Note: the PDK is modified. The flow below ran on IHP SG13G2 with a modified .lib file, in which the cells' delays, pin capacitances and power were randomly rescaled. The results are therefore not those of the original IHP SG13G2. The other PDK files (.lef, .gds, wire RC) are unchanged.

## config.mk

```make
export PLATFORM = ihp-sg13g2
export DESIGN_NAME = load_align_unit
export DESIGN_NICKNAME = d
export VERILOG_FILES = /design/src/rtl/load_align_unit.sv
export SDC_FILE = /design/constraint.sdc
export NUM_CORES = 1
export LEC_CHECK = 0
export ABC_AREA = 1
export BUFFER_PORTS_ARGS = -buffer_cell sg13g2_buf_2
export CAP_MARGIN = 5
export CORE_UTILIZATION = 30
export DETAILED_ROUTE_END_ITERATION = 8
export GPL_TIMING_DRIVEN = 0
export LIB_FILES = /design/modified/sg13g2_stdcell_typ_1p20V_25C.lib
export PLACE_DENSITY = 0.54
export SYNTH_ARGS = -nofsm -noshare
export SYNTH_HDL_FRONTEND = slang
export SYNTH_SLANG_ARGS = --single-unit
```

## constraint.sdc

```tcl
create_clock -name clk -period 2 [get_ports clk]
set_input_delay 0.1 -clock clk [delete_from_list [all_inputs] [get_ports clk]]
set_output_delay 0.1 -clock clk [all_outputs]
set_load 0.01 [all_outputs]
```

## src/rtl/load_align_unit.sv

```systemverilog
`default_nettype none
// ============================================================================
// Module      : load_align_unit
// Description : Load data path that issues one or two word-aligned reads and
//               returns the extracted bytes, sign- or zero-extended to XLEN.
// Revision    : 1.0 - initial release
// ============================================================================
module load_align_unit #(
    parameter int XLEN        = 32,
    parameter int ADDR_W      = 32,
    parameter int MISALIGN_EN = 1
) (
    input  logic              clk,
    input  logic              rst,
    input  logic              ld_valid,
    output logic              ld_ready,
    input  logic [ADDR_W-1:0] ld_addr,
    input  logic [1:0]        ld_size,
    input  logic              ld_unsigned,
    output logic              mem_req,
    output logic [ADDR_W-1:0] mem_addr,
    input  logic              mem_rvalid,
    input  logic [XLEN-1:0]   mem_rdata,
    output logic              wb_valid,
    input  logic              wb_ready,
    output logic [XLEN-1:0]   wb_data,
    output logic              wb_fault
);

    localparam int c_B     = XLEN / 8;
    localparam int c_OFF_W = $clog2(c_B);

    typedef enum logic [1:0] {
        S_IDLE = 2'd0,
        S_RD0  = 2'd1,
        S_RD1  = 2'd2,
        S_RESP = 2'd3
    } state_t;

    state_t              r_state;
    logic                r_ld_ready;
    logic                r_mem_req;
    logic [ADDR_W-1:0]   r_mem_addr;
    logic                r_wb_valid;
    logic [XLEN-1:0]     r_wb_data;
    logic                r_wb_fault;
    logic [c_OFF_W-1:0]  r_off;
    logic [1:0]          r_size;
    logic                r_unsigned;
    logic                r_cross;
    logic [XLEN-1:0]     r_lo;

    logic [c_OFF_W-1:0]  w_off;
    logic [4:0]          w_end;
    logic                w_cross;
    logic [2:0]          w_nmask;
    logic                w_misal;
    logic                w_illegal;
    logic                w_fault;
    logic [2*XLEN-1:0]   w_cat;
    logic [XLEN-1:0]     w_sel;
    logic [XLEN-1:0]     w_mask;
    logic                w_sgn;
    logic [XLEN-1:0]     w_ext;

    // Request decode on the incoming address/size
    assign w_off     = ld_addr[c_OFF_W-1:0];
    assign w_end     = 5'(w_off) + (5'd1 << ld_size);
    assign w_cross   = (w_end > 5'(c_B));
    assign w_misal   = ((ld_addr[2:0] & w_nmask) != 3'd0);
    assign w_illegal = (ld_size == 2'd3) && (XLEN == 32);
    assign w_fault   = w_illegal || (w_misal && (MISALIGN_EN == 0));

    always_comb begin
        w_nmask = 3'd0;
        case (ld_size)
            2'd0:    w_nmask = 3'd0;
            2'd1:    w_nmask = 3'd1;
            2'd2:    w_nmask = 3'd3;
            default: w_nmask = 3'd7;
        endcase
    end

    // In RD1 the current beat is the high word; in RD0 the high word is zero
    assign w_cat = (r_state == S_RD1) ? {mem_rdata, r_lo} : {{XLEN{1'b0}}, mem_rdata};
    assign w_sel = XLEN'(w_cat >> {r_off, 3'b000});

    always_comb begin
        w_mask = '1;
        w_sgn  = 1'b0;
        case (r_size)
            2'd0: begin
                w_mask = XLEN'(8'hFF);
                w_sgn  = w_sel[7];
            end
            2'd1: begin
                w_mask = XLEN'(16'hFFFF);
                w_sgn  = w_sel[15];
            end
            2'd2: begin
                w_mask = XLEN'(32'hFFFF_FFFF);
                w_sgn  = w_sel[31];
            end
            default: begin
                w_mask = '1;
                w_sgn  = 1'b0;
            end
        endcase
    end

    // A full-width mask leaves ~w_mask zero, so no extension happens
    assign w_ext = (w_sel & w_mask) | ((w_sgn && !r_unsigned) ? ~w_mask : '0);

    always_ff @(posedge clk) begin
        if (rst) begin
            r_state    <= S_IDLE;
            r_ld_ready <= 1'b1;
            r_mem_req  <= 1'b0;
            r_mem_addr <= '0;
            r_wb_valid <= 1'b0;
            r_wb_data  <= '0;
            r_wb_fault <= 1'b0;
            r_off      <= '0;
            r_size     <= '0;
            r_unsigned <= 1'b0;
            r_cross    <= 1'b0;
            r_lo       <= '0;
        end else begin
            case (r_state)
                S_IDLE: begin
                    if (ld_valid) begin
                        r_off      <= w_off;
                        r_size     <= ld_size;
                        r_unsigned <= ld_unsigned;
                        r_cross    <= w_cross;
                        r_ld_ready <= 1'b0;
                        if (w_fault) begin
                            r_state    <= S_RESP;
                            r_wb_valid <= 1'b1;
                            r_wb_fault <= 1'b1;
                            r_wb_data  <= '0;
                        end else begin
                            r_state    <= S_RD0;
                            r_mem_req  <= 1'b1;
                            r_mem_addr <= {ld_addr[ADDR_W-1:c_OFF_W], {c_OFF_W{1'b0}}};
                        end
                    end
                end
                S_RD0: begin
                    if (mem_rvalid) begin
                        r_lo <= mem_rdata;
                        if (r_cross) begin
                            r_state    <= S_RD1;
                            r_mem_addr <= r_mem_addr + ADDR_W'(c_B);
                        end else begin
                            r_state    <= S_RESP;
                            r_mem_req  <= 1'b0;
                            r_wb_valid <= 1'b1;
                            r_wb_fault <= 1'b0;
                            r_wb_data  <= w_ext;
                        end
                    end
                end
                S_RD1: begin
                    if (mem_rvalid) begin
                        r_state    <= S_RESP;
                        r_mem_req  <= 1'b0;
                        r_wb_valid <= 1'b1;
                        r_wb_fault <= 1'b0;
                        r_wb_data  <= w_ext;
                    end
                end
                default: begin
                    if (wb_ready) begin
                        r_state    <= S_IDLE;
                        r_wb_valid <= 1'b0;
                        r_ld_ready <= 1'b1;
                    end
                end
            endcase
        end
    end

    assign ld_ready = r_ld_ready;
    assign mem_req  = r_mem_req;
    assign mem_addr = r_mem_addr;
    assign wb_valid = r_wb_valid;
    assign wb_data  = r_wb_data;
    assign wb_fault = r_wb_fault;

endmodule
`default_nettype wire

```

## ihp-sg13g2_excerpts/config.mk

```make
# Excerpt of ihp-sg13g2/config.mk
# A value set with ?= is a default, which the design's own settings replace.
export DONT_USE_CELLS += \
sg13g2_lgcp_1 \
sg13g2_sighold \
sg13g2_slgcp_1 \
sg13g2_dfrbp_2
export CORE_MARGIN ?= 17.5
export PLACE_DENSITY ?= 0.65
export MIN_ROUTING_LAYER    ?= Metal2
export MAX_ROUTING_LAYER    ?= Metal5
```

## ihp-sg13g2_excerpts/tech.lef

```lef
# Excerpt of ihp-sg13g2/lef/sg13g2_tech.lef
LAYER Metal2
  TYPE ROUTING ;
  DIRECTION VERTICAL ;
  PITCH 0.48 ;
  WIDTH 0.20 ;
END Metal2
LAYER Metal3
  TYPE ROUTING ;
  DIRECTION HORIZONTAL ;
  PITCH 0.42 ;
  WIDTH 0.20 ;
END Metal3
LAYER Metal4
  TYPE ROUTING ;
  DIRECTION VERTICAL ;
  PITCH 0.48 ;
  WIDTH 0.20 ;
END Metal4
LAYER Metal5
  TYPE ROUTING ;
  DIRECTION HORIZONTAL ;
  PITCH 0.42 ;
  WIDTH 0.20 ;
END Metal5
# Excerpt of ihp-sg13g2/lef/sg13g2_stdcell.lef
SITE CoreSite
  CLASS CORE ;
  SIZE 0.48 BY 3.78 ;
END CoreSite
```

## ihp-sg13g2_excerpts/setRC.tcl

```tcl
# Excerpt of ihp-sg13g2/setRC.tcl
# kohm/um and pF/um, for estimates until the routed wires are extracted.
set_layer_rc -layer Metal2 -resistance 2.53519E-03 -capacitance 1.69121E-04
set_layer_rc -layer Metal3 -resistance 1.54329E-03 -capacitance 1.82832E-04
set_layer_rc -layer Metal4 -resistance 6.31424E-04 -capacitance 1.66454E-04
set_layer_rc -layer Metal5 -resistance 6.84051E-04 -capacitance 8.57431E-05
set_wire_rc -signal -resistance 2.07259E-03 -capacitance 1.73072E-04
set_wire_rc -clock -resistance 2.48603E-03 -capacitance 1.44812E-04
```

## ihp-sg13g2_excerpts/modified/cells.lib

```liberty
/* Modified .lib (not the original IHP SG13G2 values) */
/* Excerpt of the modified library that the flow read. It holds, for a selection of cell families,
   the type with the most total area after synthesis of the first run. Some cells of the worst setup
   path after layout of the first run are included. Some of that path's arcs have their delay table,
   with only the index points near the path's slews and loads. The other tables are samples, cut to
   their first index points. Other cells, attributes and tables are omitted. */
/* /design/modified/sg13g2_stdcell_typ_1p20V_25C.lib (modified) */
library (sg13g2_stdcell_typ_1p20V_25C) {
  delay_model : table_lookup;
  capacitive_load_unit (1,pf);
  leakage_power_unit : "1pW";
  time_unit : "1ns";
  voltage_unit : "1V";
  nom_voltage : 1.2;
  power_lut_template (POWER_7x7ds1) {
    variable_1 : input_transition_time;
    variable_2 : total_output_net_capacitance;
  }
  lu_table_template (TIMING_DELAY_7x7ds1) {
    variable_1 : input_net_transition;
    variable_2 : total_output_net_capacitance;
  }
  power_lut_template (passive_POWER_7x1ds1) {
    variable_1 : input_transition_time;
  }
  cell (sg13g2_a21oi_1) {
    area : 9.072;
    cell_leakage_power : 93.8711;
    pin (Y) {
      direction : "output";
      function : "!((A1*A2)+B1)";
      max_capacitance : 0.3;
      timing () {
        related_pin : "A2";
        timing_sense : negative_unate;
        timing_type : combinational;
        cell_rise (TIMING_DELAY_7x7ds1) {
          index_1 ("0.0186, 0.0966");
          index_2 ("0.001, 0.0234, 0.039");
          values ( \
            "0.073627, 0.249844, 0.370909", \
            "0.111387, 0.294314, 0.415567" \
          );
        }
      }
      internal_power () {
        related_pin : "B1";
        rise_power (POWER_7x7ds1) {
          index_1 ("0.0186, 0.0966, 0.174");
          index_2 ("0.001, 0.0234, 0.039");
          values ( \
            "0.00295441, 0.00354387, 0.00348949", \
            "0.0028761, 0.00321601, 0.00327929", \
            "0.00307897, 0.00311517, 0.00319356" \
          );
        }
      }
    }
    pin (A1) {
      direction : "input";
      capacitance : 0.00250155;
    }
    pin (A2) {
      direction : "input";
      capacitance : 0.00253108;
    }
    pin (B1) {
      direction : "input";
      capacitance : 0.00238898;
    }
  }
  cell (sg13g2_and2_1) {
    area : 9.072;
    pin (X) {
      direction : "output";
      function : "(A*B)";
      max_capacitance : 0.3;
      timing () {
        related_pin : "A";
        timing_sense : positive_unate;
        timing_type : combinational;
        cell_rise (TIMING_DELAY_7x7ds1) {
          index_1 ("0.0186, 0.0966");
          index_2 ("0.001, 0.0234");
          values ( \
            "0.0483972, 0.0986099", \
            "0.0718957, 0.122819" \
          );
        }
      }
    }
    pin (A) {
      direction : "input";
      capacitance : 0.00175437;
    }
    pin (B) {
      direction : "input";
      capacitance : 0.00174992;
    }
  }
  cell (sg13g2_and3_1) {
    area : 12.7008;
    cell_leakage_power : 255.192;
    pin (X) {
      direction : "output";
      function : "(A*B*C)";
      max_capacitance : 0.3;
    }
    pin (A) {
      direction : "input";
      capacitance : 0.00174965;
    }
    pin (B) {
      direction : "input";
      capacitance : 0.00173494;
    }
    pin (C) {
      direction : "input";
      capacitance : 0.00174051;
    }
  }
  cell (sg13g2_buf_1) {
    area : 7.2576;
    cell_leakage_power : 196.364;
    pin (X) {
      direction : "output";
      function : "A";
      max_capacitance : 0.3;
      timing () {
        related_pin : "A";
        timing_sense : positive_unate;
        timing_type : combinational;
        cell_rise (TIMING_DELAY_7x7ds1) {
          index_1 ("0.0186, 0.0966");
          index_2 ("0.001, 0.0234");
          values ( \
            "0.0427428, 0.0991709", \
            "0.0713579, 0.128336" \
          );
        }
      }
    }
    pin (A) {
      direction : "input";
      capacitance : 0.00210495;
    }
  }
  cell (sg13g2_dfrbpq_1) {
    area : 48.9888;
    cell_leakage_power : 638.145;
    pin (Q) {
      direction : "output";
      function : "IQ";
      max_capacitance : 0.3;
    }
    pin (CLK) {
      direction : "input";
      capacitance : 0.00191108;
      internal_power () {
        rise_power (passive_POWER_7x1ds1) {
          index_1 ("0.0186, 0.0966");
          values ( \
            "0.0112677, 0.0108737" \
          );
        }
      }
    }
    pin (D) {
      direction : "input";
      capacitance : 0.000979538;
    }
    pin (RESET_B) {
      direction : "input";
      capacitance : 0.0035098;
    }
    ff (IQ,IQN) {
      clear : "RESET_B'";
      clocked_on : "CLK";
      next_state : "D";
    }
  }
  cell (sg13g2_dfrbpq_2) {
    area : 50.8032;
    pin (Q) {
      direction : "output";
      function : "IQ";
      max_capacitance : 0.6;
      timing () {
        related_pin : "CLK";
        timing_sense : non_unate;
        timing_type : rising_edge;
        cell_rise (TIMING_DELAY_7x7ds1) {
          index_1 ("0.0186, 0.0966, 0.174");
          index_2 ("0.001, 0.0468");
          values ( \
            "0.11891, 0.169864", \
            "0.14557, 0.196517", \
            "0.163808, 0.214744" \
          );
        }
      }
    }
    pin (CLK) {
      direction : "input";
      capacitance : 0.00191755;
    }
    pin (D) {
      direction : "input";
      capacitance : 0.000982063;
    }
    pin (RESET_B) {
      direction : "input";
      capacitance : 0.0035402;
    }
    ff (IQ,IQN) {
      clear : "RESET_B'";
      clocked_on : "CLK";
      next_state : "D";
    }
  }
  cell (sg13g2_inv_1) {
    area : 5.4432;
    cell_leakage_power : 56.7029;
    pin (Y) {
      direction : "output";
      function : "!(A)";
      max_capacitance : 0.3;
      timing () {
        related_pin : "A";
        timing_sense : negative_unate;
        timing_type : combinational;
        cell_fall (TIMING_DELAY_7x7ds1) {
          index_1 ("0.0186, 0.0966");
          index_2 ("0.001, 0.0234, 0.039");
          values ( \
            "0.0222699, 0.080806, 0.119401", \
            "0.0444463, 0.131992, 0.17414" \
          );
        }
      }
    }
    pin (A) {
      direction : "input";
      capacitance : 0.00223661;
    }
  }
  cell (sg13g2_mux2_1) {
    area : 18.144;
    cell_leakage_power : 315.314;
    pin (X) {
      direction : "output";
      function : "(!S*A0)+(S*A1)";
      max_capacitance : 0.3;
      timing () {
        related_pin : "A0";
        timing_sense : positive_unate;
        timing_type : combinational;
        cell_rise (TIMING_DELAY_7x7ds1) {
          index_1 ("0.0186, 0.0966, 0.174");
          index_2 ("0.001, 0.0234");
          values ( \
            "0.099536, 0.188509", \
            "0.144279, 0.233672", \
            "0.174726, 0.265244" \
          );
        }
      }
    }
    pin (A0) {
      direction : "input";
      capacitance : 0.00228005;
    }
    pin (A1) {
      direction : "input";
      capacitance : 0.00236538;
    }
    pin (S) {
      direction : "input";
      capacitance : 0.00414125;
    }
  }
  cell (sg13g2_nand2_1) {
    area : 7.2576;
    cell_leakage_power : 82.8705;
    pin (Y) {
      direction : "output";
      function : "!(A*B)";
      max_capacitance : 0.3;
      timing () {
        related_pin : "A";
        timing_sense : negative_unate;
        timing_type : combinational;
        cell_fall (TIMING_DELAY_7x7ds1) {
          index_1 ("0.0966, 0.174, 0.3294");
          index_2 ("0.001, 0.0234");
          values ( \
            "0.0672226, 0.210311", \
            "0.0835313, 0.255521", \
            "0.105834, 0.326587" \
          );
        }
      }
    }
    pin (A) {
      direction : "input";
      capacitance : 0.00213559;
    }
    pin (B) {
      direction : "input";
      capacitance : 0.00220381;
    }
  }
  cell (sg13g2_nor2_1) {
    area : 7.2576;
    cell_leakage_power : 69.6557;
    pin (Y) {
      direction : "output";
      function : "!(A+B)";
      max_capacitance : 0.3;
      timing () {
        related_pin : "A";
        timing_sense : negative_unate;
        timing_type : combinational;
        cell_rise (TIMING_DELAY_7x7ds1) {
          index_1 ("0.0186, 0.0966");
          index_2 ("0.001, 0.0234");
          values ( \
            "0.0448843, 0.185021", \
            "0.0702033, 0.218323" \
          );
        }
      }
    }
    pin (A) {
      direction : "input";
      capacitance : 0.00203726;
    }
    pin (B) {
      direction : "input";
      capacitance : 0.00195577;
    }
  }
  cell (sg13g2_o21ai_1) {
    area : 9.072;
    cell_leakage_power : 115.242;
    pin (Y) {
      direction : "output";
      function : "!((A1+A2)*B1)";
      max_capacitance : 0.3;
      timing () {
        related_pin : "A1";
        timing_sense : negative_unate;
        timing_type : combinational;
        cell_rise (TIMING_DELAY_7x7ds1) {
          index_1 ("0.0186, 0.0966, 0.174");
          index_2 ("0.001, 0.0234");
          values ( \
            "0.0594889, 0.199028", \
            "0.08486, 0.227868", \
            "0.101357, 0.252551" \
          );
        }
      }
      internal_power () {
        related_pin : "B1";
        rise_power (POWER_7x7ds1) {
          index_1 ("0.0186, 0.0966, 0.174");
          index_2 ("0.001, 0.0234, 0.039");
          values ( \
            "0.0021922, 0.00285698, 0.00284711", \
            "0.00199367, 0.00255146, 0.0026019", \
            "0.00218561, 0.00236421, 0.00254071" \
          );
        }
      }
    }
    pin (A1) {
      direction : "input";
      capacitance : 0.00232637;
    }
    pin (A2) {
      direction : "input";
      capacitance : 0.00230501;
    }
    pin (B1) {
      direction : "input";
      capacitance : 0.00221464;
    }
  }
  cell (sg13g2_tiehi) {
    area : 7.2576;
    cell_leakage_power : 66.776;
    pin (L_HI) {
      direction : "output";
      function : "1";
    }
  }
  cell (sg13g2_xnor2_1) {
    area : 14.5152;
    cell_leakage_power : 299.941;
    pin (Y) {
      direction : "output";
      function : "!(A^B)";
      max_capacitance : 0.3;
      timing () {
        related_pin : "A";
        timing_sense : non_unate;
        timing_type : combinational;
        cell_rise (TIMING_DELAY_7x7ds1) {
          index_1 ("0.0186, 0.0966, 0.174");
          index_2 ("0.001, 0.0234");
          values ( \
            "0.0402531, 0.137947", \
            "0.060634, 0.161751", \
            "0.0732949, 0.182312" \
          );
        }
      }
    }
    pin (A) {
      direction : "input";
      capacitance : 0.00466609;
    }
    pin (B) {
      direction : "input";
      capacitance : 0.0042233;
    }
  }
}
```

The following results are with the modified .lib, not the original.
The excerpt's cells in the synthesized netlist of the first run
instances and area
  cell              count  area (um^2)
  dfrbpq_1          106    5,192.8
  o21ai_1           148    1,342.7
  a21oi_1           117    1,061.4
  nor2_1            115    834.6
  nand2_1           103    747.5
  inv_1             95     517.1
  buf_1             63     457.2
  and3_1            12     152.4
  and2_1            12     108.9
  mux2_1            5      90.7
  xnor2_1           6      87.1
  tiehi             1      7.3
  other types (17)  109    1,280.6
  all cells         892    11,880.3

Worst setup path after layout of the first run, arc by arc
Loads are pin plus wire capacitance. Wire resistance can move a delay away from a plain table lookup.

start of the path
  path kind = reg-to-reg
  launch clock arrival = 0.2451 ns

arcs
  cell           timing arc  transitions   input wire delay (ns)  input slew (ns)  fanout  load (pF)  arc delay (ns)  output arrival (ns)
  dfrbpq_2       CLK -> Q    rise -> rise  0.0000                 0.0245           2       0.0129     0.1341          0.3792
  buf_1          A -> X      rise -> rise  0.0001                 0.0282           1       0.0079     0.0636          0.4429
  buf_1          A -> X      rise -> rise  0.0001                 0.0353           1       0.0040     0.0564          0.4994
  buf_1          A -> X      rise -> rise  0.0000                 0.0228           1       0.0040     0.0517          0.5512
  buf_1          A -> X      rise -> rise  0.0000                 0.0223           1       0.0052     0.0548          0.6060
  buf_1          A -> X      rise -> rise  0.0001                 0.0264           1       0.0030     0.0507          0.6568
  buf_1          A -> X      rise -> rise  0.0000                 0.0194           1       0.0069     0.0580          0.7148
  buf_1          A -> X      rise -> rise  0.0001                 0.0319           1       0.0059     0.0599          0.7748
  buf_1          A -> X      rise -> rise  0.0001                 0.0287           1       0.0044     0.0551          0.8300
  buf_1          A -> X      rise -> rise  0.0000                 0.0240           1       0.0065     0.0586          0.8886
  buf_1          A -> X      rise -> rise  0.0001                 0.0306           1       0.0030     0.0521          0.9409
  buf_1          A -> X      rise -> rise  0.0000                 0.0194           1       0.0034     0.0492          0.9901
  (+5 left out)  -           -             -                      -                -       -          -               -
  buf_1          A -> X      rise -> rise  0.0001                 0.0308           1       0.0062     0.0602          1.3349
  buf_1          A -> X      rise -> rise  0.0001                 0.0296           1       0.0027     0.0510          1.3860
  buf_1          A -> X      rise -> rise  0.0000                 0.0185           1       0.0028     0.0471          1.4332
  buf_1          A -> X      rise -> rise  0.0000                 0.0183           1       0.0051     0.0530          1.4861
  buf_1          A -> X      rise -> rise  0.0001                 0.0258           1       0.0052     0.0558          1.5420
  buf_1          A -> X      rise -> rise  0.0000                 0.0262           1       0.0051     0.0558          1.5979
  buf_1          A -> X      rise -> rise  0.0001                 0.0260           3       0.0150     0.0808          1.6787
  and2_1         A -> X      rise -> rise  0.0001                 0.0594           1       0.0040     0.0674          1.7462
  inv_1          A -> Y      rise -> fall  0.0000                 0.0224           1       0.0037     0.0306          1.7769
  a21oi_1        A2 -> Y     fall -> rise  0.0000                 0.0205           2       0.0067     0.1194          1.8963
  nand2_1        A -> Y      rise -> fall  0.0001                 0.1123           1       0.0031     0.0843          1.9807
  a21oi_1        A1 -> Y     fall -> rise  0.0000                 0.0589           1       0.0028     0.0953          2.0760

end of the path
  data arrival time = 2.0760 ns
  data required time = 2.1470 ns
  path slack = 0.0710 ns

The following results are with the modified .lib, not the original.
==> results of run 1 <==
flip-flops by register name, indices dropped and copies added, names as in the netlist:
signal	count
ld_ready	1
mem_addr	30
mem_req	1
r_cross	1
r_lo	32
r_off	2
r_size	2
r_state	2
r_unsigned	1
wb_data	32
wb_fault	1
wb_valid	1
worst max-delay path, delay by kind of cell (launching register included):
kind	cells	cell delay, ns
simple gates	2	0.15
compound gates	2	0.22
buf+inv	24	1.33
flops	1	0.13
area by class of cell:
type / instances / area (µm²)
multi-input combinational: 609 / 5450
fill: 2626 / 23700
buffer: 70 / 588
inverter: 97 / 548
sequential: 106 / 5200
clock buffer: 32 / 858
tie: 108 / 784
timing repair buffer: 228 / 1910
where the power goes:
group | total (mW) | switching [mW] | internal, mW
clock network | 2.68 | 0.587 | 2.09
logic | 3.22 | 1.69 | 1.53
registers | 3.86 | 0.202 | 3.66
per-layer routing:
layer	track usage (%)	wire length, µm	share of wire, %	vias up
Metal5	0	0	0	-
Metal4	0.199	1390	3.9	0
Metal3	13.6	15700	44	209
Metal2	21.2	18600	52	3229
Metal1	-	-	-	3655
layout by cell type (no fill, tap or decap), types with 6 or more instances in the layout:
| cell type | n |
|---|---|
| buf_1 | 166 |
| o21ai_1 | 148 |
| buf_2 | 140 |
| a21oi_1 | 114 |
| nor2_1 | 112 |
| tiehi | 106 |
| nand2_1 | 103 |
| dfrbpq_1 | 103 |
| inv_1 | 94 |
| a22oi_1 | 59 |
| buf_16 | 16 |
| and2_1 | 12 |
| and3_1 | 10 |
| xnor2_1 | 6 |
per-stage QoR:
| step | area [µm²] | hold WS, ns | setup TNS (ns) | utilization, % |
|---|---|---|---|---|
| final | 15300 | 0.0361 | 0 | 39.3 |
| after detailed placement | 14300 | 0.238 | -1.12 | 36.7 |
| after CTS | 15200 | 0.0181 | 0 | 38.9 |
| after global placement | 13900 | 0.230 | -1.03 | 35.6 |
| after floorplan | 12700 | 0.211 | -0.349 | - |
| after global routing | 15300 | 0.0295 | -0.182 | 39.3 |
worst paths after layout:
check | startpoint | depth (start not counted) | to | slack, ns
hold / removal | mem_rdata[25] | 3 | r_lo[25] | 0.04
setup reg to reg | mem_addr[2] | 28 | mem_addr[4] | 0.07
hold reg to reg | mem_req | 2 | mem_req | 0.24
setup / recovery | mem_addr[2] | 28 | mem_addr[4] | 0.07
cell families (layout without fill, tap and decap cells):
group,after synthesis,after routing
buf+inv,175,427
mux,5,5
xor+xnor,6,6
other cells,2,108
flops,106,106
compound gates,334,334
simple gates,264,264
what timing repair did:
action                                  4_1_cts  5_1_grt
gates resized for setup                       0       13
pin swaps                                     1        4
setup buffers                                 4       25
endpoints found under the setup margin        7       42
==> impl_metrics.env, run 1 <==
export IMPL_status="finished, violations left"
export IMPL_violations="fanout limit"
export IMPL_hp_class="input pin to flip-flop"
export IMPL_grt_max_degree=17
export IMPL_synth_common_cells="o21ai_1, a21oi_1, nor2_1, dfrbpq_1, nand2_1"
export IMPL_die_h_um=234
export IMPL_slew_viol_final=0
export IMPL_cp_required_ns=2.15
export IMPL_synth_xor_area_share_pct=0.733
export IMPL_seq_area_frac_synth_pct=43.7
export IMPL_post_route_period_util_pct=96.5
export IMPL_tightestPinTransition_ns=0.238
export IMPL_grt_pass1_vias=7133
export IMPL_syn_to_final_growth_pct=29.1
export IMPL_fin_crit_ns=1.93
export IMPL_fin_total_pwr_mw=9.76
export IMPL_synth_most_common_cell="o21ai_1"
export IMPL_yosys_area_share_simple_pct=17.4
export IMPL_path_common_cell="buf_1"
export IMPL_p_leak_nw=1790
export IMPL_synth_cell_area_um2=11900
export IMPL_num_rows=52
export IMPL_io_pins=140
export IMPL_core_area_um2=39100
export IMPL_via_per_inst=5.67
export IMPL_diodes=0
export IMPL_crit_path_end_kind="flip-flop"
export IMPL_crit_arrival_ns=2.08
export IMPL_gp_congestion=0.526
export IMPL_detail_route_antenna_nets=0
export IMPL_avgRoutedWirePerCell_um=28.6
export IMPL_setup_viol=0
export IMPL_numCtsBuffers=17
export IMPL_dp_hpwl_mm=29.6
export IMPL_relSlewSlack_pct=90.5
export IMPL_gr_usage_all_layers_pct=8.56
export IMPL_synth_area_mux_share_pct=0.764
export IMPL_clockRootBuffer="buf_8"
export IMPL_grt_first_pass_wirelength_mm=52.3
export IMPL_synth_compound_area_share_pct=26.8
export IMPL_antenna_found_initial=0
export IMPL_dpl_worst_slack_ns=-0.215
export IMPL_synth_seq_cells=106
export IMPL_drv_fanout=1
export IMPL_drt_pass1_iterations=4
export IMPL_htree_levels=4
export IMPL_dieArea_um2=54800
export IMPL_grt_ovfl_total=0
export IMPL_die_w_um=234
export IMPL_synth_top_area_share_pct=43.7
export IMPL_crit_type="flip-flop to flip-flop"
export IMPL_synth_comb_area_leader="compound AO/OA/AOI/OAI gates"
export IMPL_p_per_area_nw_per_um2=636
export IMPL_initial_utilization_pct=30.4
export IMPL_yosys_area_top_type="dfrbpq_1"
export IMPL_layout_cells_non_filler=1250
export IMPL_skew_ns=0.00608
export IMPL_slowest_delay_ns=0.13
export IMPL_cts_tree="done"
export IMPL_cpMaxStageDelayCell="dfrbpq_2"
export IMPL_cap_violations=0
export IMPL_holdBufCountCts=0
export IMPL_ir_drop_mv=10.9
export IMPL_clk_latency_ns=0.25
export IMPL_routed_via_count=7093
export IMPL_clk_pin_slew_worst_paths_ns=0.02
export IMPL_fin_ws_ns=0.0710
export IMPL_ys_flop_type="dfrbpq_1"
export IMPL_io_buffers=136
export IMPL_final_nets=1309
export IMPL_cp_max_fo=3
export IMPL_cts_sinks=106
export IMPL_nWellTaps=0
export IMPL_synth_cell_types=29
export IMPL_timing_fmax_mhz=518
export IMPL_synth_area_leaders="dfrbpq_1, o21ai_1, a21oi_1"
export IMPL_dpl_cell_count=1197
export IMPL_cts_path_max_buffers=2
export IMPL_finalHoldViolations=0
export IMPL_synthCells=892
export IMPL_dr_first_iter_drc_count=418
export IMPL_startpoint_type="flip-flop"
export IMPL_yosysWarnings=1
export IMPL_drc=0
export IMPL_layout_drive_gt1_share_pct=14.8
export IMPL_syn_avg_cell_area_um2=13.3
export IMPL_wl_mm=35.7
Power figures use the tool's default switching activity.
==> run 2, diff against run 1 <==
- ABC_AREA: 1 -> not set
The following results are with the modified .lib, not the original.
==> run 2 against run 1 <==
Net effect:
- the run still ends with fanout limit unresolved
- sequential cell count stayed put
- synthesized area is 4.2% higher
- via count is 5.8% lower
- global-route usage hardly changed
- combinational power is 64% lower
- wire length is 2.7% higher
- clock-buffer cell count is 9 lower
- sequential share of layout area is 0.54 points lower
- first-iteration DRC count is 3.8% lower
- largest cell class unchanged
- highest routed layer is now Metal5
==> impl_metrics.env, run 2 <==
export IMPL_yosys_area_top_type="dfrbpq_1"
export IMPL_ir_drop_mv=19.5
export IMPL_wl_metal4_mm=1.44
export IMPL_post_route_period_util_pct=91.4
export IMPL_dp_hpwl_mm=30.3
export IMPL_crit_path_end_kind="flip-flop"
export IMPL_timing_fmax_mhz=547
export IMPL_htree_levels=4
export IMPL_die_w_um=238
export IMPL_core_area_um2=40600
export IMPL_hp_class="input pin to flip-flop"
export IMPL_violations="fanout limit"
export IMPL_seqCellArea_um2=5190
export IMPL_synthCells=806
export IMPL_fin_crit_ns=1.83
export IMPL_crit_arrival_ns=1.98
export IMPL_wl_metal3_mm=17.9
export IMPL_cap_violations=0
export IMPL_numCtsBuffers=17
export IMPL_relSlewSlack_pct=89.0
export IMPL_synth_cell_types=32
export IMPL_top_layer_used="Metal5"
export IMPL_antenna_found_initial=0
export IMPL_finalHoldViolations=0
export IMPL_cp_required_ns=2.16
export IMPL_tns_ns=0
export IMPL_synth_common_cells="nand2_1, dfrbpq_1, a21oi_1, mux2_1, o21ai_1"
export IMPL_cts_tree="done"
export IMPL_io_buffers=136
export IMPL_synth_top_area_share_pct=41.9
export IMPL_cts_resized=0
export IMPL_timing_hold_ws_ns=0.0272
export IMPL_initial_utilization_pct=30.5
export IMPL_layout_drive_gt1_share_pct=17.4
export IMPL_drc=0
export IMPL_tightestPinTransition_ns=0.275
export IMPL_p_leak_nw=1910
export IMPL_setup_viol=0
export IMPL_num_rows=53
export IMPL_syn_to_final_growth_pct=25.8
export IMPL_synth_area_leaders="dfrbpq_1, mux2_1, nand2_1"
export IMPL_drv_fanout=1
export IMPL_syn_avg_cell_area_um2=15.4
export IMPL_wl_mm=36.7
export IMPL_slowest_delay_ns=0.21
export IMPL_dr_first_iter_drc_count=402
export IMPL_status="finished, violations left"
export IMPL_cp_max_fo=8
export IMPL_grt_pass1_vias=7088
export IMPL_gr_usage_all_layers_pct=8.52
export IMPL_slew_viol_final=0
export IMPL_dieArea_um2=56700
export IMPL_cts_setup_buffers=0
export IMPL_clk_pin_slew_worst_paths_ns=0.02
export IMPL_nWellTaps=0
export IMPL_routed_via_count=6681
export IMPL_grt_ovfl_total=0
export IMPL_avgRoutedWirePerCell_um=32.6
export IMPL_grt_setup_unrepaired="false"
export IMPL_path_common_cell="buf_1"
export IMPL_ys_flop_type="dfrbpq_1"
export IMPL_gp_congestion=0.527
export IMPL_yosysWarnings=1
export IMPL_die_h_um=238
export IMPL_clk_latency_ns=0.25
export IMPL_detail_route_antenna_nets=0
export IMPL_synth_cell_area_um2=12400
export IMPL_clockRootBuffer="buf_8"
export IMPL_startpoint_type="flip-flop"
export IMPL_fill_cells=2675
export IMPL_crit_type="flip-flop to flip-flop"
export IMPL_synth_seq_cells=106
export IMPL_diodes=0
export IMPL_fin_total_pwr_mw=6.94
export IMPL_drt_metal2_wl_mm=17.3
export IMPL_grt_first_pass_wirelength_mm=54.1
export IMPL_drt_pass1_iterations=5
export IMPL_seq_area_frac_synth_pct=41.9
export IMPL_multiInputGateArea_um2=6290
export IMPL_mostFrequentLayoutCells="buf_2, nand2_1, dfrbpq_1, tiehi, buf_1"
export IMPL_via_per_inst=5.94
export IMPL_cpMaxStageDelayCell="buf_1"
export IMPL_cts_sinks=106
export IMPL_final_common_cell="buf_2"
export IMPL_path_cells="buf_8 > buf_1 > buf_1 > buf_1 > buf_2 > buf_1 > buf_2 > buf_1 > a21oi_1 > o21ai_1 > nand4_1 > nand3_1"
export IMPL_grt_max_degree=17
export IMPL_p_per_area_nw_per_um2=446
export IMPL_cts_path_max_buffers=2
export IMPL_skew_ns=0.00530
export IMPL_io_pins=140
export IMPL_holdBufCountCts=0
export IMPL_final_nets=1193
export IMPL_synth_most_common_cell="nand2_1"
-- run 2: cell count changes after synthesis, sizes merged, moves of 10 or more --
cell    before  now
a21oi      117   88
a22oi       59   23
inv         97   26
mux2         5   73
mux4         0   10
nand2      105  129
nand2b       3   17
nand3        5   33
nand4        0   13
nor2       115   37
nor2b        6   20
o21ai      148   70
or2          0   10
-- run 2: path summary, 6_finish.rpt --
| kind | start | to | slack (ns) | cells past startpoint |
|---|---|---|---|---|
| worst max-delay path | r_off[0] | wb_data[27] | 0.17 | 12 |
| worst min-delay path | ld_addr[15] | mem_addr[15] | 0.03 | 3 |
| worst max register to register | r_off[0] | wb_data[27] | 0.17 | 12 |
| worst min register to register | wb_data[20] | wb_data[20] | 0.25 | 2 |
-- run 2: area by class of cell --
type                    instances  area share [%]
plain buffers                  79            4.76
tie cells                     108            5.03
multi-input cells             593            40.4
clock buffers                  23            5.09
inverters                      26           0.921
repair buffers                190            10.4
flip-flops and latches        106            33.4
-- run 2: metrics by stage --
| stage | cell area (µm²) | cells | setup slack (ns) | utilization [%] |
|---|---|---|---|---|
| finish | 15600 | 1125 | 0.172 | 38.4 |
| floorplan | 13100 | 912 | 0.829 | - |
| CTS | 15600 | 1125 | 0.220 | 38.4 |
| global route | 15600 | 1125 | 0.0511 | 38.4 |
| detailed placement | 14800 | 1102 | 0.236 | 36.4 |
| global placement | 14400 | 1048 | 0.605 | 35.4 |
-- run 2: kinds of logic (layout without fill, tap and decap cells) --
| group | count (synthesis) | after routing | synth area share [%] |
|---|---|---|---|
| simple gates | 311 | 311 | 21.4 |
| compound gates | 199 | 199 | 15.6 |
| flops | 106 | 106 | 41.9 |
| buf+inv | 105 | 318 | 7.14 |
| mux | 83 | 83 | 13.8 |
| other cells | 2 | 108 | 0.117 |
-- run 2: where the power goes --
part / internal, mW / switching, mW
sequential: 3.13 / 0.0682
clock: 2.01 / 0.579
combinational: 0.658 / 0.502
-- run 2: worst max-delay path, delay by kind of cell (launching register included) --
| family | cells | cell delay [ns] |
|---|---|---|
| compound gates | 2 | 0.27 |
| buf+inv | 8 | 1.10 |
| flops | 1 | 0.14 |
| simple gates | 2 | 0.22 |
-- run 2: layer usage --
layer / global-route usage (%) / vias up
Metal2: 19.2 / 3060
Metal5: 0 / -
Metal1: - / 3416
Metal4: 0.183 / 9
Metal3: 15.1 / 196
